[src/rtl/fixed_float_pkg.sv]
// Shared types and helpers for the fixed-point to IEEE-754 single conversion pipeline.
//   FLOAT_BIAS   : single-precision exponent bias
//   float32_t    : {sign, exp, mant} view of a 32-bit float
//   lead_one_idx : index of the most significant set bit of a 32-bit word (0 if none)
package fixed_float_pkg;

  localparam logic [7:0] FLOAT_BIAS = 8'd127;

  typedef struct packed {
    logic        sign;
    logic [7:0]  exp;
    logic [22:0] mant;
  } float32_t;

  function automatic logic [4:0] lead_one_idx(input logic [31:0] vec);
    logic [4:0] idx;
    idx = '0;
    // Ascending scan so the highest set bit wins.
    for (int i = 0; i < 32; i++) begin
      if (vec[i]) idx = 5'(i);
    end
    return idx;
  endfunction

endpackage

[src/rtl/lead_one_detect.sv]
// Priority encoder: position of the most significant set bit of vec.
//   vec   : input word, W bits (W <= 32)
//   idx   : index of the leading one (0 when vec is zero)
//   found : vec has at least one bit set
module lead_one_detect
  import fixed_float_pkg::*;
#(
  parameter int unsigned W = 16
) (
  input  logic [W-1:0] vec,
  output logic [4:0]   idx,
  output logic         found
);

  assign idx   = lead_one_idx(32'(vec));
  assign found = |vec;

endmodule

[src/rtl/fixed_to_float_pipe.sv]
// Three-stage fixed-point to IEEE-754 single-precision converter with valid/ready flow control.
//   i_clk, i_rst      : clock, asynchronous active-high reset
//   i_valid, o_ready  : input handshake; i_fixed is taken when both are high
//   i_fixed           : IN_W-bit sample, value = i_fixed * 2^-FRAC_W
//   o_valid, i_ready  : output handshake; o_float is retired when both are high
//   o_float           : {sign, exp[7:0], mant[22:0]}
// Stages: S1 sign/magnitude, S2 leading-one normalise, S3 round and pack (output register).
module fixed_to_float_pipe
  import fixed_float_pkg::*;
#(
  parameter int unsigned IN_W     = 16,
  parameter int unsigned FRAC_W   = 0,
  parameter bit          SIGNED   = 1'b1,
  parameter bit          ROUND_NE = 1'b1
) (
  input  logic            i_clk,
  input  logic            i_rst,
  input  logic            i_valid,
  output logic            o_ready,
  input  logic [IN_W-1:0] i_fixed,
  output logic            o_valid,
  input  logic            i_ready,
  output logic [31:0]     o_float
);

  localparam int unsigned PadW = 32 - IN_W;

  if (IN_W < 2 || IN_W > 32) begin : g_bad_in_w
    $error("fixed_to_float_pipe: IN_W must be in 2..32");
  end
  if (FRAC_W > IN_W - 1) begin : g_bad_frac_w
    $error("fixed_to_float_pipe: FRAC_W must be in 0..IN_W-1");
  end

  logic            s1_valid, s1_sign;
  logic [IN_W-1:0] s1_mag;
  logic            s2_valid, s2_sign, s2_zero;
  logic [4:0]      s2_p;
  logic [IN_W-1:0] s2_norm;

  // Enable chain: a stage loads when empty or when its successor loads.
  logic en1, en2, en3;
  assign en3     = !o_valid || i_ready;
  assign en2     = !s2_valid || en3;
  assign en1     = !s1_valid || en2;
  assign o_ready = en1;

  // S1: sign and magnitude. Negation wraps in IN_W bits, so the most negative
  // input lands on 2^(IN_W-1), which is the correct unsigned magnitude.
  logic            in_neg;
  logic [IN_W-1:0] in_mag;
  assign in_neg = SIGNED && i_fixed[IN_W-1];
  assign in_mag = in_neg ? ((~i_fixed) + IN_W'(1)) : i_fixed;

  // S2: leading-one detect and left-normalise.
  logic [4:0]      lod_idx;
  logic            lod_found;
  logic [4:0]      norm_sh;
  logic [IN_W-1:0] norm_word;

  lead_one_detect #(
    .W (IN_W)
  ) u_lod (
    .vec   (s1_mag),
    .idx   (lod_idx),
    .found (lod_found)
  );

  assign norm_sh   = 5'(IN_W - 1) - lod_idx;
  assign norm_word = s1_mag << norm_sh;

  // S3: round and pack. The normalised word is left-aligned in 32 bits so the
  // leading one is always bit 31; mantissa is [30:8], guard/round/sticky below.
  // When p <= 23 the low byte is all zero, so no rounding happens there.
  logic [31:0] ext;
  logic [22:0] mant_raw;
  logic        guard, rnd, sticky, round_up;
  logic [23:0] mant_sum;
  float32_t    packed_f;

  always_comb begin
    ext      = 32'(s2_norm) << PadW;
    mant_raw = ext[30:8];
    guard    = ext[7];
    rnd      = ext[6];
    sticky   = |ext[5:0];
    round_up = ROUND_NE && guard && (rnd || sticky || mant_raw[0]);
    mant_sum = {1'b0, mant_raw} + 24'(round_up);
    // A carry out leaves mant_sum[22:0] at zero, so only the exponent needs bumping.
    packed_f.sign = s2_sign;
    packed_f.exp  = FLOAT_BIAS + 8'(s2_p) - 8'(FRAC_W) + 8'(mant_sum[23]);
    packed_f.mant = mant_sum[22:0];
    if (s2_zero) packed_f = '0;
  end

  always_ff @(posedge i_clk or posedge i_rst) begin
    if (i_rst) begin
      s1_valid <= 1'b0;
      s1_sign  <= 1'b0;
      s1_mag   <= '0;
      s2_valid <= 1'b0;
      s2_sign  <= 1'b0;
      s2_zero  <= 1'b1;
      s2_p     <= '0;
      s2_norm  <= '0;
      o_valid  <= 1'b0;
      o_float  <= '0;
    end else begin
      if (en1) begin
        s1_valid <= i_valid;
        if (i_valid) begin
          s1_sign <= in_neg;
          s1_mag  <= in_mag;
        end
      end
      if (en2) begin
        s2_valid <= s1_valid;
        if (s1_valid) begin
          s2_sign <= s1_sign && lod_found;
          s2_zero <= !lod_found;
          s2_p    <= lod_idx;
          s2_norm <= norm_word;
        end
      end
      if (en3) begin
        o_valid <= s2_valid;
        if (s2_valid) o_float <= packed_f;
      end
    end
  end

endmodule

[config.mk]
export PLATFORM = asap7
export DESIGN_NAME = fixed_to_float_pipe
export DESIGN_NICKNAME = d
export VERILOG_FILES = /design/src/rtl/fixed_float_pkg.sv /design/src/rtl/lead_one_detect.sv /design/src/rtl/fixed_to_float_pipe.sv
export SDC_FILE = /design/constraint.sdc
export NUM_CORES = 1
export LEC_CHECK = 0
export ABC_AREA = 1
export BUFFER_PORTS_ARGS = -buffer_cell BUFx4_ASAP7_75t_R
export CAP_MARGIN = 5
export CORE_ASPECT_RATIO = 0.5
export CORE_MARGIN = 2
export CORE_UTILIZATION = 60
export CORNER = TC
export DETAILED_ROUTE_END_ITERATION = 12
export GPL_TIMING_DRIVEN = 1
export MAX_ROUTING_LAYER = M5
export PLACE_DENSITY = 0.82
export SLEW_MARGIN = 20
export SYNTH_ARGS = -nofsm -noshare
export SYNTH_HDL_FRONTEND = slang
export SYNTH_SLANG_ARGS = --single-unit
[constraint.sdc]
# times in ps, capacitances in fF
create_clock -name i_clk -period 400 [get_ports i_clk]
set_input_delay 0 -clock i_clk [delete_from_list [all_inputs] [get_ports i_clk]]
set_output_delay 0 -clock i_clk [all_outputs]
set_load 5 [all_outputs]
# [Word level (Yosys, flattened, before mapping)]
# Cells that the tools add are included.
[totals] ff_bits=74 out_inout_bits=34 elab_cells=44
[classes] n_addsub=3 shifts=1 muxes=17 bitwise_logic=1 n_reduce_logical=12
[op_table] op="32-bit 2-to-1 mux" n=1
[op_table] op="4-bit 2-to-1 mux" n=8
[op_table] op="16-bit by 1-bit adder with 16-bit output, second input constant" n=1
[op_table] op="16-bit 2-to-1 mux" n=1
[op_table] op="16-bit inverter" n=1
[op_table] op="16-bit OR reduction" n=1
[op_table] op="16-bit by 5-bit left shift with 15-bit output" n=1
[op_table] op="3-bit 2-to-1 mux" n=4
[op_table] op="7-bit by 5-bit adder with 8-bit output, first input constant" n=1
[op_table] op="2-bit AND reduction" n=3
[op_table] op="4-bit by 5-bit subtractor with 5-bit output, first input constant" n=1
[op_table] op="1-bit logical NOT" n=4
[op_table] op="2-bit 2-to-1 mux" n=2
[op_table] op="1-bit logical OR" n=3
[op_table] op="1-bit logical AND" n=1
[op_table] op="1-bit 2-to-1 mux" n=1

# [Longest topological paths before layout]
# Gate-level depths: netlist (run 1).
[depth] word_depth=17 ltp_mapped=15 mapped_depth_nobuf=13

# [By module]
# A second synthesis (run 1) with hierarchy kept.
[hier_totals] cells_unflattened=477 hier_area_um2=63.423
[by_module_without_submodules] module="fixed_to_float_pipe" instances=1 cells_per_inst=444 area_per_inst_um2=60.536
[by_module_without_submodules] module="lead_one_detect" instances=1 cells_per_inst=33 area_per_inst_um2=2.887

# [Least setup slack after synthesis (run 1)]
# No wires, ideal clock.
[synth_timing] path_kind="reg-to-reg" start="register s1_mag[1]" end="register s2_norm[6]" t_arrival_ps=304.2 t_required_ps=379.0 setup_slack_ps=74.8 path_stages_with_launch=15 synth_period_minus_slack_ps=325.2 cell_sequence="DFFASRHQNx1 -> INVx1 -> AOI21x1 -> OAI21x1 -> AOI21x1 -> OAI21x1 -> AOI21x1 -> OAI21x1 -> BUFx6f -> AOI21x1 -> OAI21x1 -> NAND2x1 -> AND2x2 -> OAI21x1 -> NAND2x2"
[synth_between] elab_chain_len=17
[synth_rtl] element="start, declared" line_no="fixed_to_float_pipe.sv:36" source="logic [IN_W-1:0] s1_mag;"
[synth_rtl] element="start signal, assigned" line_no="fixed_to_float_pipe.sv:113" source="s1_mag <= in_mag;"
[synth_rtl] element="1-bit 2-to-1 mux" line_no="fixed_float_pkg.sv:20" source="if (vec[i]) idx = 5'(i);"
[synth_rtl] element="2-bit 2-to-1 mux (2 in a row)" line_no="fixed_float_pkg.sv:20"
[synth_rtl] element="3-bit 2-to-1 mux (4 in a row)" line_no="fixed_float_pkg.sv:20"
[synth_rtl] element="4-bit 2-to-1 mux (8 in a row)" line_no="fixed_float_pkg.sv:20"
[synth_rtl] element="4-bit by 5-bit subtractor with 5-bit output" line_no="fixed_to_float_pipe.sv:69" source="assign norm_sh = 5'(IN_W - 1) - lod_idx;"
[synth_rtl] element="16-bit by 5-bit left shift with 15-bit output *" line_no="fixed_to_float_pipe.sv:70" source="assign norm_word = s1_mag << norm_sh;"
[synth_rtl] element="end signal, assigned" line_no="fixed_to_float_pipe.sv:122" source="s2_norm <= norm_word;"
[synth_rtl] element="end, declared" line_no="fixed_to_float_pipe.sv:39" source="logic [IN_W-1:0] s2_norm;"
# Mark *: on every way between the ends. The rest lies on a longest branch, timed or not.
# A chain may end at the register's enable or synchronous reset.

# [Worst setup path in the final report (run 1)]
[layout_timing] start="register s1_mag[3]" end="register s2_norm[6]"
[layout_between] elab_chain_len=15
[layout_rtl] element="2-bit 2-to-1 mux" line_no="fixed_float_pkg.sv:20"
[layout_rtl] element="3-bit 2-to-1 mux (4 in a row)" line_no="fixed_float_pkg.sv:20"
[layout_rtl] element="4-bit 2-to-1 mux (8 in a row)" line_no="fixed_float_pkg.sv:20"
[layout_rtl] element="4-bit by 5-bit subtractor with 5-bit output" line_no="fixed_to_float_pipe.sv:69"
[layout_rtl] element="16-bit by 5-bit left shift with 15-bit output *" line_no="fixed_to_float_pipe.sv:70"
# Marks and branches as above.

==> impl_metrics.toml, run 1 <==
[final_layout]
final_cells = 642
drive_gt1_frac = 0.2542
layout.nets = 605
fillers = 508
multi_input_area_um2 = 29.98
diodes = 0
fin_area_um2 = 72.08
syn_to_final_growth_pct = 16.22
ff_latch_area_um2 = 23.88

[timing]
slew_headroom = 0.2966
maxSlewViolCount = 0
timing.final.ws_setup_ps = 24.38
finalSetupViolCount = 0
tightest_slew_ps = 225.1
fin_setup_tns_ps = 0
timing.hold.ws_ps = -2.709
rsz0062_at_grt = "no"
fin_crit_sh = 0.9390
fmax_mhz = 2662
min_period_ps = 375.6
clock-skew-final_ps = 3.807
finalHoldViolCount = 1

[clock_network]
cts_setup_buffers = 0
cts_root_buf = "BUFx4"
cts_tree = "done"
ctsHtreeMaxLevel = 3
clock_sinks = 63
clock_path_buffers = 2
clock_latency_ps = 63
ctsResizeCount = 0
clk_pin_slew_ps = 23
cts_buffers = 9

[worst_setup_path]
reg2reg_setup_slack_ps = 24
cp-end-kind = "flip-flop"
crit_type = "reg -> reg"
r2r_start = "s1_mag[3]"
arrival_ps = 433
timing.rr.end = "s2_norm[6]"
cp-endpoint = "s2_norm[6]"
startpoint = "s1_mag[3]"
r2r_cells = 12
worst-path-max-fanout = 12
cp-start-kind = "flip-flop"
critPathRequiredTime_ps = 457

[synth]
synth.avg_cell_area_um2 = 0.1363
yosysWarnings = 1
synth_compound_area_frac = 0.2666
syn_area_um2 = 62.02
synth.distinct_cells = 39
synthAdderAreaFrac = 0
synth_comb_area_leader = "compound AO/OA/AOI/OAI gates"
synth-async-reset-ratio = 1.000
synth_top_area_share = 0.3850
synth_ff_type = "DFFASRHQNx1"
synth_xor_area_frac = 0.03879
synth_top_area_cell = "DFFASRHQNx1"
yosys.area_share.simple = 0.1780
synth_top_cells_by_area = "DFFASRHQNx1, OAI21x1, NOR2x1"
ys_ff_latch = 63
seq_area_frac_synth = 0.3850
synthesis.instances = 455

[floorplan]
fp.dieH_um = 11.19
rows = 26
fp.dieArea_um2 = 205.6
die_w_um = 18.38
start_util = 0.6174
core_area_um2 = 100.5
ioPinCount = 54

[routing]
postRouteAntennaNets = 0
via_count = 4265
drcViolationCount = 0
wl_um = 1138
dr.pass1.iters = 3
via_per_inst = 6.643
drt-initial-drc-count = 81
avgRoutedWirePerCell_um = 1.773

[place]
gp_congestion = 0.6360
dp_slack_ps = 31.65
place_area_um2 = 68.13
dp.cells = 599
numPortBuffers = 45
hpwl_um = 891

[power_and_ir_drop]
power_leakage_nw = 46.77
p_total_mw = 0.7829
peakVddDrop_mv = 3.269
power_density_nw_per_um2 = 10860

[job]
maxCapViolations = 0

[hold_path]
worst_hold_path_type = "in -> async"

[grt]
grt_usage = 0.08873
grt.overflow.total = 0
grt_first_pass_wirelength_um = 1859
grt_max_degree = 47
grt_pass1_vias = 3868

[run_status]
status = "finished with violations"
violations = "hold timing"
-- what timing repair did --
action	4_1_cts	5_1_grt
endpoints found under the hold margin	64	0
setup endpoints to repair	0	0
hold buffers	27	0
-- cell usage after synthesis (7+ instances only) --
library cell  instances
AND2x2               12
AND3x1                9
AO21x1               29
AO22x1               21
AOI21x1              27
BUFx2                20
DFFASRHQNx1          63
INVx1                79
NAND2x1              22
NOR2x1               42
NOR3x1                9
OA21x2                7
OAI21x1              49
XOR2x2                9
-- how the worst min path moves through the flow --
stage / to / slack [ps] / cells past startpoint / start
detailed placement: o_valid / 21 / 2 / i_ready
CTS: s1_mag[2] / 0.3 / 4 / i_fixed[2]
global placement: o_valid / 20 / 2 / i_ready
floorplan: o_valid / -3 / 1 / i_ready
global route: o_valid / 0.09 / 5 / i_ready
finish: s2_valid / -3 / 3 / i_rst
-- sequential cells by signal, summed over array words and instances, names as in the netlist --
register and cells:
s2_sign 1, s2_valid 1, s2_p 4, s1_sign 1, o_float 22, s1_mag 16
o_valid 1, s2_zero 1, s2_norm 15, s1_valid 1
-- layout make-up --
class	instances	area share
inverter	80	0.05077
sequential	63	0.3313
clock inverter	5	0.009102
tap	52	0.02104
multi-input combinational	272	0.4159
clock buffer	11	0.01841
timing repair buffer	88	0.1104
tie	71	0.04308
-- per-layer routing --
layer	routed length (µm)	share of wire	track usage	up-vias
M1	-	-	-	1651
M2	463	0.41	0.1589	2326
M3	523	0.46	0.1302	251
M4	123	0.11	0.02811	37
M5	28	0.025	0.01471	0
M6	0	0	-	0
M7	0	0	-	-
-- critical path, stage by stage (launching register included) --
cell,delay [ps]
DFFASRHQNx1,91
OAI21x1,24
AOI21x1,16
OAI21x1,12
AOI21x1,16
OAI21x1,12
AOI21x1,67
NOR3x1,42
OAI21x1,20
NAND2x1,15
AND2x2,25
OAI21x1,18
NAND2x2,10
-- cell usage in the layout, fill, tap and decap left out, drive strengths merged --
master,n
NOR3,9
NAND3,3
XOR2,9
NAND2,25
INV,84
AND5,1
XNOR2,6
AND2,13
OR2,1
CKINVDC,1
AO21,29
OAI22,6
OA211,2
AOI21,27
OA21,7
DFFASRHQN,63
BUF,99
OR5,1
AO32,1
NOR2,43
AO22,22
AND3,9
AO221,1
OAI21,49
TIELO,8
AOI22,1
TIEHI,63
OR3,7
-- stage by stage --
| stage | hold slack [ps] | util |
|---|---|---|
| finish | -2.709 | 0.7176 |
| global route | 0.08791 | 0.7176 |
| floorplan | -3.226 | - |
| CTS | 0.3389 | 0.7176 |
| global placement | 19.95 | 0.6782 |
| detailed placement | 21.15 | 0.6782 |
-- report_power, final --
part	switching [mW]	total (mW)	internal, mW
combinational	0.228	0.378	0.151
sequential	0.0353	0.263	0.227
clock	0.0746	0.142	0.0675
total	0.338	0.783	0.445
-- logic make-up (layout without fill, tap and decap cells) --
| group | Yosys count | after routing |
|---|---|---|
| DFF | 63 | 63 |
| other | 2 | 71 |
| AOI/OAI and AO/OA | 145 | 145 |
| and+or+nand+nor | 112 | 112 |
| buffers and inverters | 118 | 184 |
| xor gates and xnor gates | 15 | 15 |
Note: power is estimated with default switching activity, not from simulation.
==> inputs of run 2 (changes only) <==
--- a/config.mk
+++ b/config.mk
@@ -8,7 +8,6 @@
 export ABC_AREA = 1
 export BUFFER_PORTS_ARGS = -buffer_cell BUFx4_ASAP7_75t_R
 export CAP_MARGIN = 5
-export CORE_ASPECT_RATIO = 0.5
 export CORE_MARGIN = 2
 export CORE_UTILIZATION = 60
 export CORNER = TC
==> impl_metrics.toml, run 2 (synthesis results as in run 1) <==
[final_layout]
drive_gt1_frac = 0.2654
layout.nets = 614
largest_reg_flops = 22
diodes = 0
syn_to_final_growth_pct = 17.75
final_cells = 673
layout_common_cells = "INVx1, DFFASRHQNx1, TIEHIx1"
final_common_cell = "INVx1"
reg_top3 = "o_float: 22 flops, s1_mag: 16 flops, s2_norm: 15 flops"
fillers = 513
top_register = "o_float"

[clock_network]
cts_root_buf = "BUFx2"
cts_buffers = 9
cts_setup_buffers = 0
cts_tree = "done"
clock_path_buffers = 2
ctsHtreeMaxLevel = 3
clock_latency_ps = 64
ctsResizeCount = 0
ctsHoldBuffers = 34
clk_pin_slew_ps = 33
clock_sinks = 63

[job]
maxCapViolations = 0

[power_and_ir_drop]
power_leakage_nw = 47.10
peakVddDrop_mv = 4.302
p_total_mw = 0.7675
power_density_nw_per_um2 = 10510

[floorplan]
core_area_um2 = 100.9
fp.dieH_um = 14.17
die_w_um = 14.17
rows = 37
fp.dieArea_um2 = 200.7
ioPinCount = 54
start_util = 0.6148

[timing]
clock-skew-final_ps = 5.839
slew_headroom = 0.3623
fin_crit_sh = 0.9467
tightest_slew_ps = 204.1
maxSlewViolCount = 0
finalHoldViolCount = 0
rsz0062_at_grt = "no"
fin_setup_tns_ps = 0
finalSetupViolCount = 0
min_period_ps = 378.7
fmax_mhz = 2641

[place]
numPortBuffers = 45
hpwl_um = 862.9
gp_congestion = 0.6284
dp.cells = 619

[routing]
via_count = 4142
drcViolationCount = 0
dr.pass1.iters = 3
via_per_inst = 6.155
postRouteAntennaNets = 0
wl_um = 1104
avgRoutedWirePerCell_um = 1.640
drt-initial-drc-count = 126

[grt]
grt_pass1_vias = 3956
grt_usage = 0.09177
grt.overflow.total = 0
grt_max_degree = 45
grt_first_pass_wirelength_um = 1861

[worst_setup_path]
arrival_ps = 437
cp-end-kind = "flip-flop"
crit_type = "reg -> reg"
cp-start-kind = "flip-flop"
worst-path-max-fanout = 12
r2r_cells = 13
critPathRequiredTime_ps = 459

[run_status]
status = "complete, no violations"

[hold_path]
hold_depth = 5
worst_hold_path_type = "in -> reg"
## run 2: cell count changes in the layout (fill, tap and decap cells not counted), sizes merged
cell,previous run,this run
BUF,99,110
CKINVDC,1,0
INV,84,83
## run 2: worst max-delay path, stage by stage, from the launching register on
cell         delay (ps)
DFFASRHQNx1          84
INVx1                20
OAI21x1              14
AOI21x1              17
OAI21x1              12
AOI21x1              16
OAI21x1              12
AOI21x1              67
NOR3x1               40
OAI21x1              20
NAND2x1              14
AND2x2               25
OAI21x1              18
NAND2x2              10
## run 2: final timing paths
check	end	slack (ps)	from
worst max-delay path	s2_norm[6]	21	s1_mag[2]
worst min-delay path	s1_mag[14]	4	i_fixed[14]
worst max register to register	s2_norm[6]	21	s1_mag[2]
worst min register to register	s2_norm[8]	56	s2_norm[8]
max in group asynchronous	s1_mag[15]	279	i_rst
min in group asynchronous	o_float[31]	7	i_rst
## run 2: metal layers
| layer | routed length, µm | up-vias | global-route usage |
|---|---|---|---|
| M7 | 0 | - | - |
| M6 | 0 | 0 | - |
| M5 | 37 | 0 | 0.02206 |
| M4 | 89 | 33 | 0.02353 |
| M3 | 576 | 187 | 0.1473 |
| M2 | 400 | 2253 | 0.1492 |
| M1 | - | 1669 | - |
## run 2: power by group
group          switching (mW)  internal [mW]
Clock                  0.0687         0.0596
Sequential             0.0353          0.227
Combinational           0.226          0.151
## run 2: final cells by class
type	instances	area (µm²)	area share
clock buffers	13	1.341	0.01837
inverters	80	3.660	0.05011
clock inverters	3	0.2624	0.003594
flip-flops and latches	63	23.88	0.3270
multi-input cells	272	29.98	0.4105
repair buffers	97	8.646	0.1184
tie cells	71	3.106	0.04252
well taps	74	2.158	0.02955
## run 2: through the flow
step / hold slack, ps / instance area [µm²] / utilization / setup slack, ps
floorplan: -3.226 / 65.04 / - / 74.79
detailed placement: 20.89 / 68.66 / 0.6806 / 26.41
global route: 0.4792 / 73.03 / 0.7239 / 7.499
global placement: 20.46 / 68.66 / 0.6806 / 34.86
CTS: 0.8764 / 72.74 / 0.7211 / 23.74
finish: 4.392 / 73.03 / 0.7239 / 21.34
==> inputs of run 3 (changes only) <==
--- a/config.mk
+++ b/config.mk
@@ -8,8 +8,10 @@
 export ABC_AREA = 1
 export BUFFER_PORTS_ARGS = -buffer_cell BUFx4_ASAP7_75t_R
 export CAP_MARGIN = 5
+export CELL_PAD_IN_SITES_DETAIL_PLACEMENT = 1
+export CELL_PAD_IN_SITES_GLOBAL_PLACEMENT = 1
 export CORE_MARGIN = 2
-export CORE_UTILIZATION = 60
+export CORE_UTILIZATION = 48
 export CORNER = TC
 export DETAILED_ROUTE_END_ITERATION = 12
 export GPL_TIMING_DRIVEN = 1
==> impl_metrics.toml, run 3 (synthesis results as in run 1) <==
[run_status]
status = "complete, no violations"

[clock_network]
ctsHtreeMaxLevel = 3
ctsResizeCount = 0
cts_buffers = 9
clock_path_buffers = 2
cts_tree = "done"
clock_latency_ps = 63
cts_root_buf = "BUFx4"
clk_pin_slew_ps = 22
clock_sinks = 63

[routing]
drcViolationCount = 0
drt-initial-drc-count = 133
via_per_inst = 6.142
wl_um = 1219
dr.pass1.iters = 3
via_count = 4152
avgRoutedWirePerCell_um = 1.803
postRouteAntennaNets = 0

[final_layout]
syn_to_final_growth_pct = 18.20
largest_reg_flops = 22
final_common_cell = "INVx1"
diodes = 0
top_register = "o_float"
layout_common_cells = "INVx1, DFFASRHQNx1, TIEHIx1"
drive_gt1_frac = 0.2593
fin_util = 0.5868
fin_area_um2 = 73.31
fillers = 926
reg_top3 = "o_float: 22 flops, s1_mag: 16 flops, s2_norm: 15 flops"
layout.nets = 610

[timing]
tightest_slew_ps = 133.7
finalHoldViolCount = 0
min_period_ps = 378.8
fmax_mhz = 2640
finalSetupViolCount = 0
timing.final.ws_setup_ps = 21.18
slew_headroom = 0.5822
clock-skew-final_ps = 4.889
maxSlewViolCount = 0
rsz0062_at_grt = "no"
fin_crit_sh = 0.9470
fin_setup_tns_ps = 0

[grt]
grt_first_pass_wirelength_um = 2034
grt_max_degree = 43
grt_pass1_vias = 4141
grt.overflow.total = 0
grt_usage = 0.08718

[power_and_ir_drop]
power_leakage_nw = 47.48
p_total_mw = 0.7915
peakVddDrop_mv = 6.335
power_density_nw_per_um2 = 10800

[floorplan]
die_w_um = 15.37
fp.dieH_um = 15.37
fp.dieArea_um2 = 236.1
rows = 41
core_area_um2 = 124.9
ioPinCount = 54
start_util = 0.4964

[worst_setup_path]
cp-end-kind = "flip-flop"
worst-path-max-fanout = 12
arrival_ps = 434
reg2reg_setup_slack_ps = 21
critPathRequiredTime_ps = 455
crit_type = "reg -> reg"
cp-start-kind = "flip-flop"

[place]
numPortBuffers = 45
hpwl_um = 969.8
gp_congestion = 0.6242
place_area_um2 = 69.04
dp_slack_ps = 26.44

[job]
maxCapViolations = 0

[hold_path]
worst_hold_path_type = "in -> reg"
-- run 3: final timing paths --
kind	to	depth (start not counted)	start
max in group asynchronous	s2_norm[10]	7	i_rst
worst min register to register	s2_zero	1	s2_zero
worst min-delay path	o_valid	5	i_ready
min in group asynchronous	s2_zero	6	i_rst
worst max-delay path	s2_norm[6]	12	s1_mag[2]
worst max register to register	s2_norm[6]	12	s1_mag[2]
-- run 3: repair_timing --
action,CTS,global route
hold buffers,31,2
setup buffers,0,0
endpoints found under the hold margin,41,2
-- run 3: critical path, cell delays in order (launching register included) --
cell and delay, ps:
DFFASRHQNx1 83, INVx1 20, OAI21x1 13, AOI21x1 18, OAI21x1 12, AOI21x1 14
OAI21x1 13, AOI21x1 66, NOR3x1 40, OAI21x1 30, AOI21x1 25, OAI21x1 24
NAND2x2 10
-- run 3: layout make-up --
type	instances	area, µm²	share of cell area
clock buffer	14	1.779	0.02426
clock inverter	1	0.08748	0.001193
inverter	80	3.660	0.04992
multi-input combinational	272	29.98	0.4089
sequential	63	23.88	0.3258
tap	82	2.391	0.03262
tie	71	3.106	0.04236
timing repair buffer	93	8.427	0.1150
-- run 3: layer usage --
metal / routed length, µm / global-route usage
M2: 437 / 0.1336
M5: 43 / 0.02083
M3: 642 / 0.1450
M7: 0 / -
M4: 95 / 0.02472
M6: 0 / -
-- run 3: report_power, final --
part,total [mW],internal [mW],switching (mW)
Combinational,0.380,0.152,0.229
Clock,0.149,0.0834,0.0653
Sequential,0.262,0.227,0.0350
-- run 3: per-stage QoR --
stage	hold slack, ps	std cells
3_3_place_gp	20.47	628
4_1_cts	0.6848	674
2_1_floorplan	-3.226	524
3_5_place_dp	21.23	628
5_1_grt	0.4707	676
6_report	2.050	676
